## src/rtl/hostsystem_memory_arbiter.sv

```systemverilog
// hostsystem_memory_arbiter: round-robin, hold-limited two-master arbiter in front of a single-port 1-cycle-latency memory
module hostsystem_memory_arbiter #(
  parameter int ADDR_W   = 10,
  parameter int DATA_W   = 64,
  parameter int BE_W     = 8,
  parameter int HOLD_MAX = 4
) (
  input  logic              clk,
  input  logic              reset,
  input  logic [ADDR_W-1:0] m0_address,
  input  logic [BE_W-1:0]   m0_byteenable,
  input  logic              m0_read,
  input  logic              m0_write,
  input  logic [DATA_W-1:0] m0_writedata,
  output logic              m0_waitrequest,
  output logic [DATA_W-1:0] m0_readdata,
  output logic              m0_readdatavalid,
  input  logic [ADDR_W-1:0] m1_address,
  input  logic [BE_W-1:0]   m1_byteenable,
  input  logic              m1_read,
  input  logic              m1_write,
  input  logic [DATA_W-1:0] m1_writedata,
  output logic              m1_waitrequest,
  output logic [DATA_W-1:0] m1_readdata,
  output logic              m1_readdatavalid,
  output logic [ADDR_W-1:0] mem_address,
  output logic [BE_W-1:0]   mem_byteenable,
  output logic              mem_chipselect,
  output logic              mem_write,
  output logic [DATA_W-1:0] mem_writedata,
  output logic              mem_clken,
  output logic              mem_reset_req,
  input  logic [DATA_W-1:0] mem_readdata,
  output logic [15:0]       grant_count0,
  output logic [15:0]       grant_count1
);
  typedef enum logic {OWN0, OWN1} owner_t;
  localparam logic [3:0] HM = 4'(HOLD_MAX);
  owner_t owner_q, owner_d, rd_owner_q, rd_owner_d, gm;
  logic [3:0] hold_q, hold_d;
  logic rd_valid_q, rd_valid_d;
  logic [15:0] cnt0_q, cnt0_d, cnt1_q, cnt1_d;
  logic req0, req1, tie1, g0, g1, gnt;
  always_ff @(posedge clk or posedge reset) begin
    if (reset) begin
      owner_q    <= OWN1;
      hold_q     <= '0;
      rd_valid_q <= 1'b0;
      rd_owner_q <= OWN0;
      cnt0_q     <= '0;
      cnt1_q     <= '0;
    end else begin
      owner_q    <= owner_d;
      hold_q     <= hold_d;
      rd_valid_q <= rd_valid_d;
      rd_owner_q <= rd_owner_d;
      cnt0_q     <= cnt0_d;
      cnt1_q     <= cnt1_d;
    end
  end
  always_comb begin
    req0             = m0_read | m0_write;
    req1             = m1_read | m1_write;
    tie1             = (hold_q != 4'd0 && hold_q < HM) ? owner_q == OWN1 : owner_q == OWN0;
    g1               = ~reset & req1 & (~req0 | tie1);
    g0               = ~reset & req0 & ~g1;
    gnt              = g0 | g1;
    gm               = g1 ? OWN1 : OWN0;
    owner_d          = gnt ? gm : owner_q;
    hold_d           = !gnt ? hold_q : gm != owner_q ? 4'd1 : hold_q < HM ? hold_q + 4'd1 : hold_q;
    rd_valid_d       = g1 ? m1_read & ~m1_write : g0 & m0_read & ~m0_write;
    rd_owner_d       = gnt ? gm : rd_owner_q;
    cnt0_d           = cnt0_q + {15'd0, g0};
    cnt1_d           = cnt1_q + {15'd0, g1};
    m0_waitrequest   = req0 & ~g0;
    m1_waitrequest   = req1 & ~g1;
    m0_readdatavalid = rd_valid_q & (rd_owner_q == OWN0);
    m1_readdatavalid = rd_valid_q & (rd_owner_q == OWN1);
    m0_readdata      = mem_readdata;
    m1_readdata      = mem_readdata;
    mem_address      = g1 ? m1_address : m0_address;
    mem_byteenable   = g1 ? m1_byteenable : m0_byteenable;
    mem_writedata    = g1 ? m1_writedata : m0_writedata;
    mem_write        = g1 ? m1_write : g0 & m0_write;
    mem_chipselect   = gnt;
    mem_clken        = 1'b1;
    mem_reset_req    = reset;
    grant_count0     = cnt0_q;
    grant_count1     = cnt1_q;
  end
endmodule

```

## config.mk

```make
export PLATFORM = asap7
export DESIGN_NAME = hostsystem_memory_arbiter
export DESIGN_NICKNAME = d
export VERILOG_FILES = /design/src/rtl/hostsystem_memory_arbiter.sv
export SDC_FILE = /design/constraint.sdc
export NUM_CORES = 1
export LEC_CHECK = 0
export BUFFER_PORTS_ARGS = -buffer_cell BUFx3_ASAP7_75t_R
export CAP_MARGIN = 25
export CORE_MARGIN = 3
export CORE_UTILIZATION = 40
export CORNER = WC
export CTS_CLUSTER_SIZE = 24
export DETAILED_ROUTE_END_ITERATION = 16
export PLACE_DENSITY = 0.88
export SYNTH_ARGS = -nofsm -noshare
export SYNTH_HDL_FRONTEND = slang
export SYNTH_SLANG_ARGS = --single-unit
export TNS_END_PERCENT = 5
```

## constraint.sdc

```tcl
# times in ps, capacitances in fF
create_clock -name clk -period 1090 [get_ports clk]
set_input_delay 109 -clock clk [delete_from_list [all_inputs] [get_ports clk]]
set_output_delay 109 -clock clk [all_outputs]
set_load 1 [all_outputs]
```

# After elaboration in Yosys (flattened, before gate mapping)
# Cells that the tools add are included.
# word_totals
reg_bits,39
inputBits,234
elab_cells,48
# op_classes
addsub,3
order_cmp,1
n_eq_ne,1
mux,9
bitwise,24
n_reduce_logical,4
# ops
cell,count
$mux W64,1
$add A16 B1 Y16,2
$and A1 B1 Y1,12
$mux W10,1
$mux W4,2
$mux W8,1
$not A1 Y1,8
$add A4 B1 Y4 const B,1
$lt A4 B3 Y1 const B,1
$mux W1,4
$or A1 B1 Y1,4
$reduce_bool A4 Y1,1
$reduce_and A2 Y1,1
$reduce_bool A2 Y1,1
$logic_and A1 B1 Y1,1
$ne A1 B1 Y1,1

# Longest topological paths before layout
# Gate-level depths: netlist of the first run.
# depth
depth_word,10
ltp_mapped,7
depth_no_buf,5

# Worst setup path after synthesis of the first run
# OpenSTA, ideal clock, no wires.
# synth_path
path_type,input to output
from,input port reset
to,output port mem_address[0]
t_arrival_ps,469.5
setup_slack_ps,511.5
stages,7
path_buffers,3
path_cell_list,INVx2 NAND2x1 OR3x1 BUFx3 BUFx3 BUFx3 AO21x1
# synth_via
elab_chain_cells,4
# synth_lines
element,line,source
start: declaration,9,"input logic reset,"
$not A1 Y1,65,g1 = ~reset & req1 & (~req0 | tie1);
$and A1 B1 Y1 (2 in a row),65,
$mux W10,81,mem_address = g1 ? m1_address : m0_address;
end: declaration,26,"output logic [ADDR_W-1:0] mem_address,"
# Every way passes these cells.

# Worst setup path in the final report of the first run
# layout_path
from,register hold_q[1]
to,output port mem_writedata[3]
# layout_via
elab_chain_cells,6
word_cells_on_any_way,7
# layout_lines
element,line,source
start: declaration,40,"logic [3:0] hold_q, hold_d;"
start signal: assignment,54,hold_q <= hold_d;
$lt A4 B3 Y1 / $reduce_bool A4 Y1 (equally long branches),64,tie1 = (hold_q != 4'd0 && hold_q < HM) ? owner_q == OWN1 : owner_q == OWN0;
$logic_and A1 B1 Y1 *,64,
$mux W1 *,64,
$or A1 B1 Y1 *,65,
$and A1 B1 Y1 *,65,
$mux W64 *,83,mem_writedata = g1 ? m1_writedata : m0_writedata;
end: declaration,30,"output logic [DATA_W-1:0] mem_writedata,"
# Mark *: on every way between the ends. The rest lies on a longest branch, timed or not.

==> results of run 1 <==
==> power groups by stage <==
stage               combinational [mW]  clock (mW)  sequential (mW)
finish                           0.153      0.0232           0.0537
global route                     0.162      0.0241           0.0547
CTS                              0.156      0.0234           0.0536
detailed placement               0.155           0           0.0544
global placement                 0.154           0           0.0542
floorplan                       0.0964           0           0.0528
==> final timing paths <==
check | startpoint | to | slack, ps
max in group asynchronous | reset | owner_q$_DFFE_PP1P_ | 831
setup reg to reg | hold_q[1]$_DFFE_PP0P_ | grant_count1[1]$_DFF_PP0_ | 509
hold / removal | reset | grant_count1[1]$_DFF_PP0_ | 42
hold reg to reg | hold_q[3]$_DFFE_PP0P_ | hold_q[3]$_DFFE_PP0P_ | 99
setup / recovery | hold_q[1]$_DFFE_PP0P_ | mem_writedata[3] | 308
min in group clk | m1_read | rd_valid_q$_DFF_PP0_ | 77
==> cell families after synthesis <==
family                    count (synthesis)  share of synthesized area [%]
other                                     1                         0.0781
buffers and inverters                   190                           23.2
and+or+nand+nor                         154                           25.2
xor gates and xnor gates                 27                           8.08
AOI/OAI and AO/OA                       102                           17.0
DFF                                      39                           26.4
==> per-stage QoR <==
stage | instance area [um^2] | hold slack (ps) | setup WS, ps | std cells | power, mW
floorplan | 57.7 | 93.0 | 512 | 552 | 0.149
global placement | 74.6 | 98.0 | 371 | 779 | 0.209
detailed placement | 74.6 | 99.7 | 373 | 779 | 0.209
CTS | 75.5 | 41.7 | 299 | 787 | 0.233
global route | 75.5 | 40.6 | 277 | 787 | 0.241
finish | 75.5 | 41.9 | 308 | 787 | 0.230
==> synth_stat cells (2+ instances only) <==
master       number  area share [%]
AND3x1            2            0.31
OAI21x1           5             1.0
OA211x2           3            0.63
OAI22x1           2            0.52
AND5x1            2            0.42
OR5x1             6             1.3
BUFx6f            2            0.52
OA21x2            3            0.55
OR2x2             6            0.94
XNOR2x2          14             4.0
XNOR2x1          13             4.1
BUFx2           142              18
OR4x1            18             3.3
AO21x1           87              14
DFFASRHQNx1      39              26
OR3x1            17             2.7
BUFx3             6            0.94
NOR2x1            6            0.94
NAND2x1           6            0.94
AND2x2           89              14
INVx1            38             3.0
==> sequential cells by signal, summed over array words and instances, names as in the netlist <==
name,flops
grant_count0,16
rd_owner_q,1
hold_q,4
owner_q,1
grant_count1,16
rd_valid_q,1
==> metal layers <==
metal | wire [um] | global-route usage [%] | share of wire, %
M4 | 925 | 16.7 | 31
M7 | 0 | 0 | 0
M3 | 873 | 13.6 | 30
M2 | 844 | 18.3 | 29
M5 | 255 | 4.26 | 8.6
M6 | 49 | 1.48 | 1.7
==> final cells by class <==
type                            count  area, um^2  area share [%]
Inverter                           39        1.72            2.28
Sequential cell                    39        14.8            19.6
Tie cell                           40        1.75            2.32
Clock buffer                        7       0.889            1.18
Clock inverter                      1      0.0729          0.0965
Timing Repair Buffer              294        25.7            34.1
Tap cell                           84        2.45            3.24
Multi-Input combinational cell    283        28.1            37.3
==> results_dict.tcl, run 1 <==
set metrics [dict create \
    clock_sinks 39 \
    swShare_pct 37.9 \
    syn2layout_area_growth_pct 35.0 \
    coreArea_um2 133 \
    grt_pass1_wl_um 3850 \
    max_stage_delay_ps 123 \
    drt_iter0_markers 94 \
    cts_root_buffer "BUFx4" \
    cts.clk_slew.worst_paths_ps 35 \
    critPathMaxFanout 65 \
    relSlewSlack_pct 18.7 \
    p_int_mw 0.142 \
    grt_setup_unrepaired "no" \
    firstDrtPassIters 4 \
    p_switching_mw 0.0871 \
    timing_worst_setup_path_type "flop to primary output" \
    cts-resized-gates 0 \
    ir_drop_uv 968 \
    ys_warn_count 1 \
    synthCells 513 \
    grt_max_degree 66 \
    pwr-share-seq_pct 23.4 \
    grt-ovfl-total 0 \
    max_cap_violations 0 \
    die_x_um 17.8 \
    period_share_pct 71.8 \
    wl_per_cell_um 3.75 \
    finalSetupViolations 0 \
    synth_seq_cells 39 \
    drc 0 \
    max_freq_mhz 1280 \
    synthArstFlopShare_pct 100 \
    num_rows 42 \
    ctsHoldBuffers 0 \
    cts_buffer_depth 2 \
    nNetsFinal 936 \
    cp_slowest_cell "DFFASRHQNx1" \
    p_leak_nw 925 \
    min_path_type "input pin to async pin" \
    final_common_cell "BUFx3" \
    cts_tree "built" \
    dieArea_um2 318 \
    critPathBufInv 2 \
    htree_levels 2 \
    hold_violations 0 \
    r2r_cells 6 \
    yosysSeqAreaShare_pct 26.4 \
    nFillCells 750 \
    grt_util_all_layers_pct 10.5 \
    clkPwrFrac_pct 10.1 \
    cp_cell_sequence "AND2x2, OA211x2, NOR3x1, BUFx6f, AND2x2, AO21x1, BUFx3" \
    syn_area_per_cell_um2 0.109 \
    n_antenna_cell 0 \
    final_antenna_net_count 0 \
    cts_buffers 5 \
    crit_required_ps 981 \
    gp_congestion 0.637 \
    power_density_mw_per_mm2 3050 \
    setup_tns_ps 0 \
    end_kind "primary output" \
    cp.depth 7 \
    first_global_vias 4836 \
    p_comb_share_pct 66.5 \
    place_hpwl_um 2610 \
    fin_crit_ps 782 \
    worst_pin_slew_ps 260 \
    status "finished, final reports clean" \
    port_buffers 290 \
    synth_cell_types 28 \
    critPathArrivalTime_ps 673 \
    vias 5468 \
    start_kind "flop" \
    avgViaCountPerCell 6.95 \
    path_delay_family "simple AND/OR/NAND/NOR gates" \
    clock_latency_ps 80 \
    final_cell_mix "290 x BUFx3, 89 x AND2x2, 87 x AO21x1" \
    drive_gt1_share_pct 59.6 \
    fin_util_pct 56.6 \
    die_y_um 17.8 \
    synthFlopType "DFFASRHQNx1" \
    wl_um 2950 \
    start_util_pct 41.9 \
    cpMostUsedCell "AND2x2" \
    ios 484 \
    syn_area_um2 56.0 \
    cts_setup_buffers 0 \
    fin_skew_ps 4.82 \
    finalMaxSlewViolations 0 \
]
No activity file was read; power rests on OpenSTA's default activity.
==> inputs of run 2 (changes only) <==
CORE_UTILIZATION = 34   (was 40)
PLACE_DENSITY = 0.8   (was 0.88)
clock period = 700 ps   (was 1090 ps; I/O delays follow)
==> run 2 against run 1 <==
Effect of this change: clock-buffer cell count is 1 lower; critical path depth unchanged; first-iteration DRC count is 27% higher; total power up 53%; non-clock buffer count up 1; sequential power is 56% higher; setup slack lost 280 ps; critical endpoint is now mem_writedata[42]; design area grew 0.27%; register-to-register slack got worse by 350 ps; largest power group unchanged.
==> results_dict.tcl, run 2 (synthesis results as in run 1) <==
set metrics [dict create \
    finalSetupViolations 0 \
    min_path_type "input pin to async pin" \
    start_util_pct 35.2 \
    busiest_layer "M2" \
    critPathArrivalTime_ps 605 \
    grt-ovfl-total 0 \
    htree_levels 2 \
    vias 5336 \
    cp-startpoint "hold_q[1]$_DFFE_PP0P_" \
    nNetsFinal 937 \
    first_global_vias 4651 \
    drive_gt1_share_pct 59.7 \
    end_kind "primary output" \
    regToRegStartpoint "hold_q[1]$_DFFE_PP0P_" \
    status "finished, final reports clean" \
    cts_root_buffer "BUFx4" \
    cts_buffers 5 \
    drc 0 \
    clock_latency_ps 83 \
    gr-usage-m4_pct 12.9 \
    avgViaCountPerCell 6.70 \
    wl_um 2880 \
    placed_area_um2 74.9 \
    finalNonFillerCells 796 \
    ir_drop_uv 1280 \
    cts.clk_slew.worst_paths_ps 40 \
    grt_pass1_wl_um 3780 \
    p_total_mw 0.352 \
    cts_buffer_depth 2 \
    wl_per_cell_um 3.62 \
    firstDrtPassIters 4 \
    drt_iter0_markers 119 \
    die_x_um 18.8 \
    grtUsagem3_pct 12.0 \
    gp_congestion 0.592 \
    power_density_mw_per_mm2 4640 \
    grt_max_degree 69 \
    fin_skew_ps 6.78 \
    final_common_cell "BUFx3" \
    post-place-cells 788 \
    setup_tns_ps 0 \
    port_buffers 290 \
    dieArea_um2 355 \
    final_antenna_net_count 0 \
    relSlewSlack_pct 27.6 \
    final_cell_mix "291 x BUFx3, 89 x AND2x2, 87 x AO21x1" \
    start_kind "flop" \
    syn2layout_area_growth_pct 35.3 \
    finalMaxSlewViolations 0 \
    hold_violations 0 \
    cts_tree "built" \
    max_cap_violations 0 \
    cts_setup_buffers 0 \
    die_y_um 18.8 \
    crit_required_ps 630 \
    grt_util_all_layers_pct 9.22 \
    num_rows 46 \
    p_leak_nw 924 \
    grt_setup_unrepaired "no" \
    max_freq_mhz 1480 \
    fin_crit_ps 675 \
    ctsHoldBuffers 0 \
    clock_sinks 39 \
    grt_use_m2_pct 16.3 \
    place_hpwl_um 2560 \
    coreArea_um2 159 \
    worst_pin_slew_ps 232 \
    period_share_pct 96.4 \
    final_area_um2 75.7 \
    timing_worst_setup_path_type "flop to primary output" \
    critPathMaxFanout 68 \
    cts-resized-gates 0 \
    ios 484 \
    n_antenna_cell 0 \
]
==> run 2: changes by cell type in the layout (fill, tap and decap cells not counted), sizes merged <==
cell	before	now
INV	40	41
==> run 2: final timing paths <==
check | to | slack [ps] | cells past startpoint
max | mem_writedata[42] | 25 | 7
min | hold_q[0]$_DFFE_PP0P_ | 13 | 2
max reg2reg | grant_count1[2]$_DFF_PP0_ | 156 | 6
min reg2reg | hold_q[3]$_DFFE_PP0P_ | 99 | 1
max in group asynchronous | grant_count1[4]$_DFF_PP0_ | 521 | 3
min in group clk | rd_valid_q$_DFF_PP0_ | 35 | 3
==> run 2: critical path, cell delays in order, from the launching register on <==
cell and delay [ps]:
DFFASRHQNx1 124, NAND2x1 39, AND5x1 81, NOR3x1 34, BUFx5 66, AND2x2 66
AO21x1 34, BUFx3 32
==> run 2: metal layers <==
layer / share of wire (%) / vias to the layer above / wire length (um)
M2: 30 / 2607 / 871
M7: 0.035 / - / 1
M5: 11 / 83 / 303
M1: - / 1860 / -
M4: 27 / 275 / 791
M6: 1.4 / 10 / 41
M3: 30 / 501 / 868
==> run 2: power breakdown <==
part / total, mW / internal (mW) / leakage, nW / switching [mW]
logic: 0.235 / 0.135 / 817 / 0.0988
clock network: 0.0337 / 0.0152 / 14.7 / 0.0185
registers: 0.0836 / 0.0673 / 92.2 / 0.0162
total: 0.352 / 0.217 / 924 / 0.134
==> run 2: area by class of cell <==
class,count,area (um^2)
fill,847,83.2
sequential,39,14.8
timing repair buffer,295,25.8
inverter,39,1.72
clock inverter,2,0.190
tap,92,2.68
clock buffer,6,0.685
tie,40,1.75
multi-input combinational,283,28.1
==> run 2: stage by stage <==
step	hold slack [ps]	setup slack, ps	util [%]
after floorplan	87.7	200	-
after global placement	99.1	157	47.1
after detailed placement	98.8	153	47.1
after CTS	11.9	55.8	47.7
after global routing	12.6	9.92	47.7
final	12.5	25.1	47.7
==> inputs of run 3 (changes only) <==
CORE_AREA = 1 1 15.6 15.8   (was not set)
CORE_MARGIN = not set   (was 3)
CORE_UTILIZATION = not set   (was 34)
DIE_AREA = 0 0 16.6 16.8   (was not set)
PLACE_DENSITY = 0.65   (was 0.8)
SLEW_MARGIN = 30   (was not set)
==> run 3 against run 2 <==
Effect of this change: setup slack got worse by 3.8 ps; register-to-register slack improved by 22 ps; global-route usage rose by 1.3 points; clock skew fell by 0.95 ps; flip-flop and latch count did not move; die area fell by 21%; maximum frequency fell by 0.56%; clock power rose by 3%; critical path type unchanged; critical endpoint is now mem_writedata[53]; largest cell class unchanged.
==> results_dict.tcl, run 3 (synthesis results as in run 1) <==
set metrics [dict create \
    start_kind "flop" \
    place_hpwl_um 2180 \
    hold_slack_ps 37.7 \
    fin_crit_ps 679 \
    die_y_um 16.8 \
    p_leak_nw 925 \
    crit_required_ps 630 \
    clock_latency_ps 82 \
    final_area_um2 76.3 \
    nNetsFinal 937 \
    regToRegStartpoint "hold_q[1]$_DFFE_PP0P_" \
    grt_pass1_wl_um 3460 \
    period_share_pct 97.0 \
    grt-ovfl-total 0 \
    port_buffers 290 \
    avgViaCountPerCell 6.74 \
    finalSetupViolations 0 \
    finalMaxSlewViolations 0 \
    grt_util_all_layers_pct 10.5 \
    critPathArrivalTime_ps 609 \
    die_x_um 16.6 \
    drt-m2-wl_um 968 \
    num_rows 54 \
    cts_root_buffer "BUFx4" \
    drt_iter0_markers 125 \
    nFillCells 1097 \
    drive_gt1_share_pct 59.7 \
    fin_util_pct 36.0 \
    timing_worst_setup_path_type "flop to primary output" \
    pre_cts_slack_ps 113 \
    wl_per_cell_um 3.16 \
    wl_m4_um 583 \
    finalNonFillerCells 812 \
    cp_cell_sequence "NAND2x1, AND5x1, NOR3x1, BUFx4f, AND2x2, AO21x1, BUFx3" \
    worst_pin_slew_ps 195 \
    placed_area_um2 75.3 \
    final_antenna_net_count 0 \
    p_total_mw 0.361 \
    fin_skew_ps 5.83 \
    critPathMaxFanout 58 \
    relSlewSlack_pct 39.1 \
    syn2layout_area_growth_pct 36.3 \
    post-place-cells 804 \
    setup_tns_ps 0 \
    path_delay_family "simple AND/OR/NAND/NOR gates" \
    power_density_mw_per_mm2 4730 \
    clock_sinks 39 \
    n_antenna_cell 0 \
    multiInputGateArea_um2 28.1 \
    max_freq_mhz 1470 \
    cts_tree "built" \
    max_stage_delay_ps 126 \
    vias 5475 \
    firstDrtPassIters 3 \
    cts.clk_slew.worst_paths_ps 38 \
    start_util_pct 26.4 \
    m3_length_um 799 \
    cp-startpoint "hold_q[1]$_DFFE_PP0P_" \
    final_common_cell "BUFx3" \
    gp_congestion 0.625 \
    max_cap_violations 0 \
    hp-start "m1_read" \
    regArea_um2 14.8 \
    first_global_vias 5003 \
    hold_violations 0 \
    coreArea_um2 212 \
    cts_buffers 5 \
    wl_um 2570 \
    end_kind "primary output" \
    final_cell_mix "291 x BUFx3, 89 x AND2x2, 87 x AO21x1" \
    cts_buffer_depth 2 \
    htree_levels 2 \
    drc 0 \
    critPathBufInv 2 \
    grt_setup_unrepaired "no" \
    ios 484 \
    min_path_type "input pin to flop" \
    status "finished, final reports clean" \
    grt_max_degree 64 \
    cp_slowest_cell "DFFASRHQNx1" \
    setup_ws_ps 21.3 \
    dieArea_um2 279 \
    ir_drop_uv 1150 \
]
==> run 3: final timing paths <==
check                                            end  slack, ps  cells after the start
max in group asynchronous        owner_q$_DFFE_PP1P_        537                      3
min in group asynchronous      hold_q[0]$_DFFE_PP0P_         67                      3
hold reg to reg                hold_q[3]$_DFFE_PP0P_        100                      1
hold / removal                  rd_valid_q$_DFF_PP0_         38                      3
setup reg to reg           grant_count1[6]$_DFF_PP0_        178                      6
setup / recovery                   mem_writedata[53]         21                      7
==> run 3: cell type report <==
cell class	count	share of cell area, %
Clock buffer	6	0.937
Tap cell	108	4.13
Sequential cell	39	19.4
Clock inverter	2	0.229
Tie cell	40	2.29
Inverter	39	2.26
Multi-Input combinational cell	283	36.9
Timing Repair Buffer	295	33.9
==> run 3: where the power goes <==
group / internal (mW) / switching (mW) / leakage [nW]
clock network: 0.0160 / 0.0187 / 15.3
registers: 0.0673 / 0.0167 / 92.2
logic: 0.135 / 0.106 / 818
total: 0.218 / 0.142 / 925
==> run 3: worst min-delay path, stage by stage <==
cell	delay, ps
BUFx3	24
AND3x1	24
AO21x1	28
==> run 3: timing repair <==
action	in CTS	in global routing
resized for setup	0	2
setup buffers	0	0
setup endpoints to repair	0	14
hold buffers	0	0
==> run 3: routing by layer <==
metal  global-route usage (%)  part of all wire, %  vias to the layer above
M7                          0                    0                        -
M6                       2.16                  1.9                        4
M5                       2.79                  6.4                      124
M1                          -                    -                     1855
M2                       23.5                   38                     2710
M4                       11.4                   23                      224
M3                       14.3                   31                      558
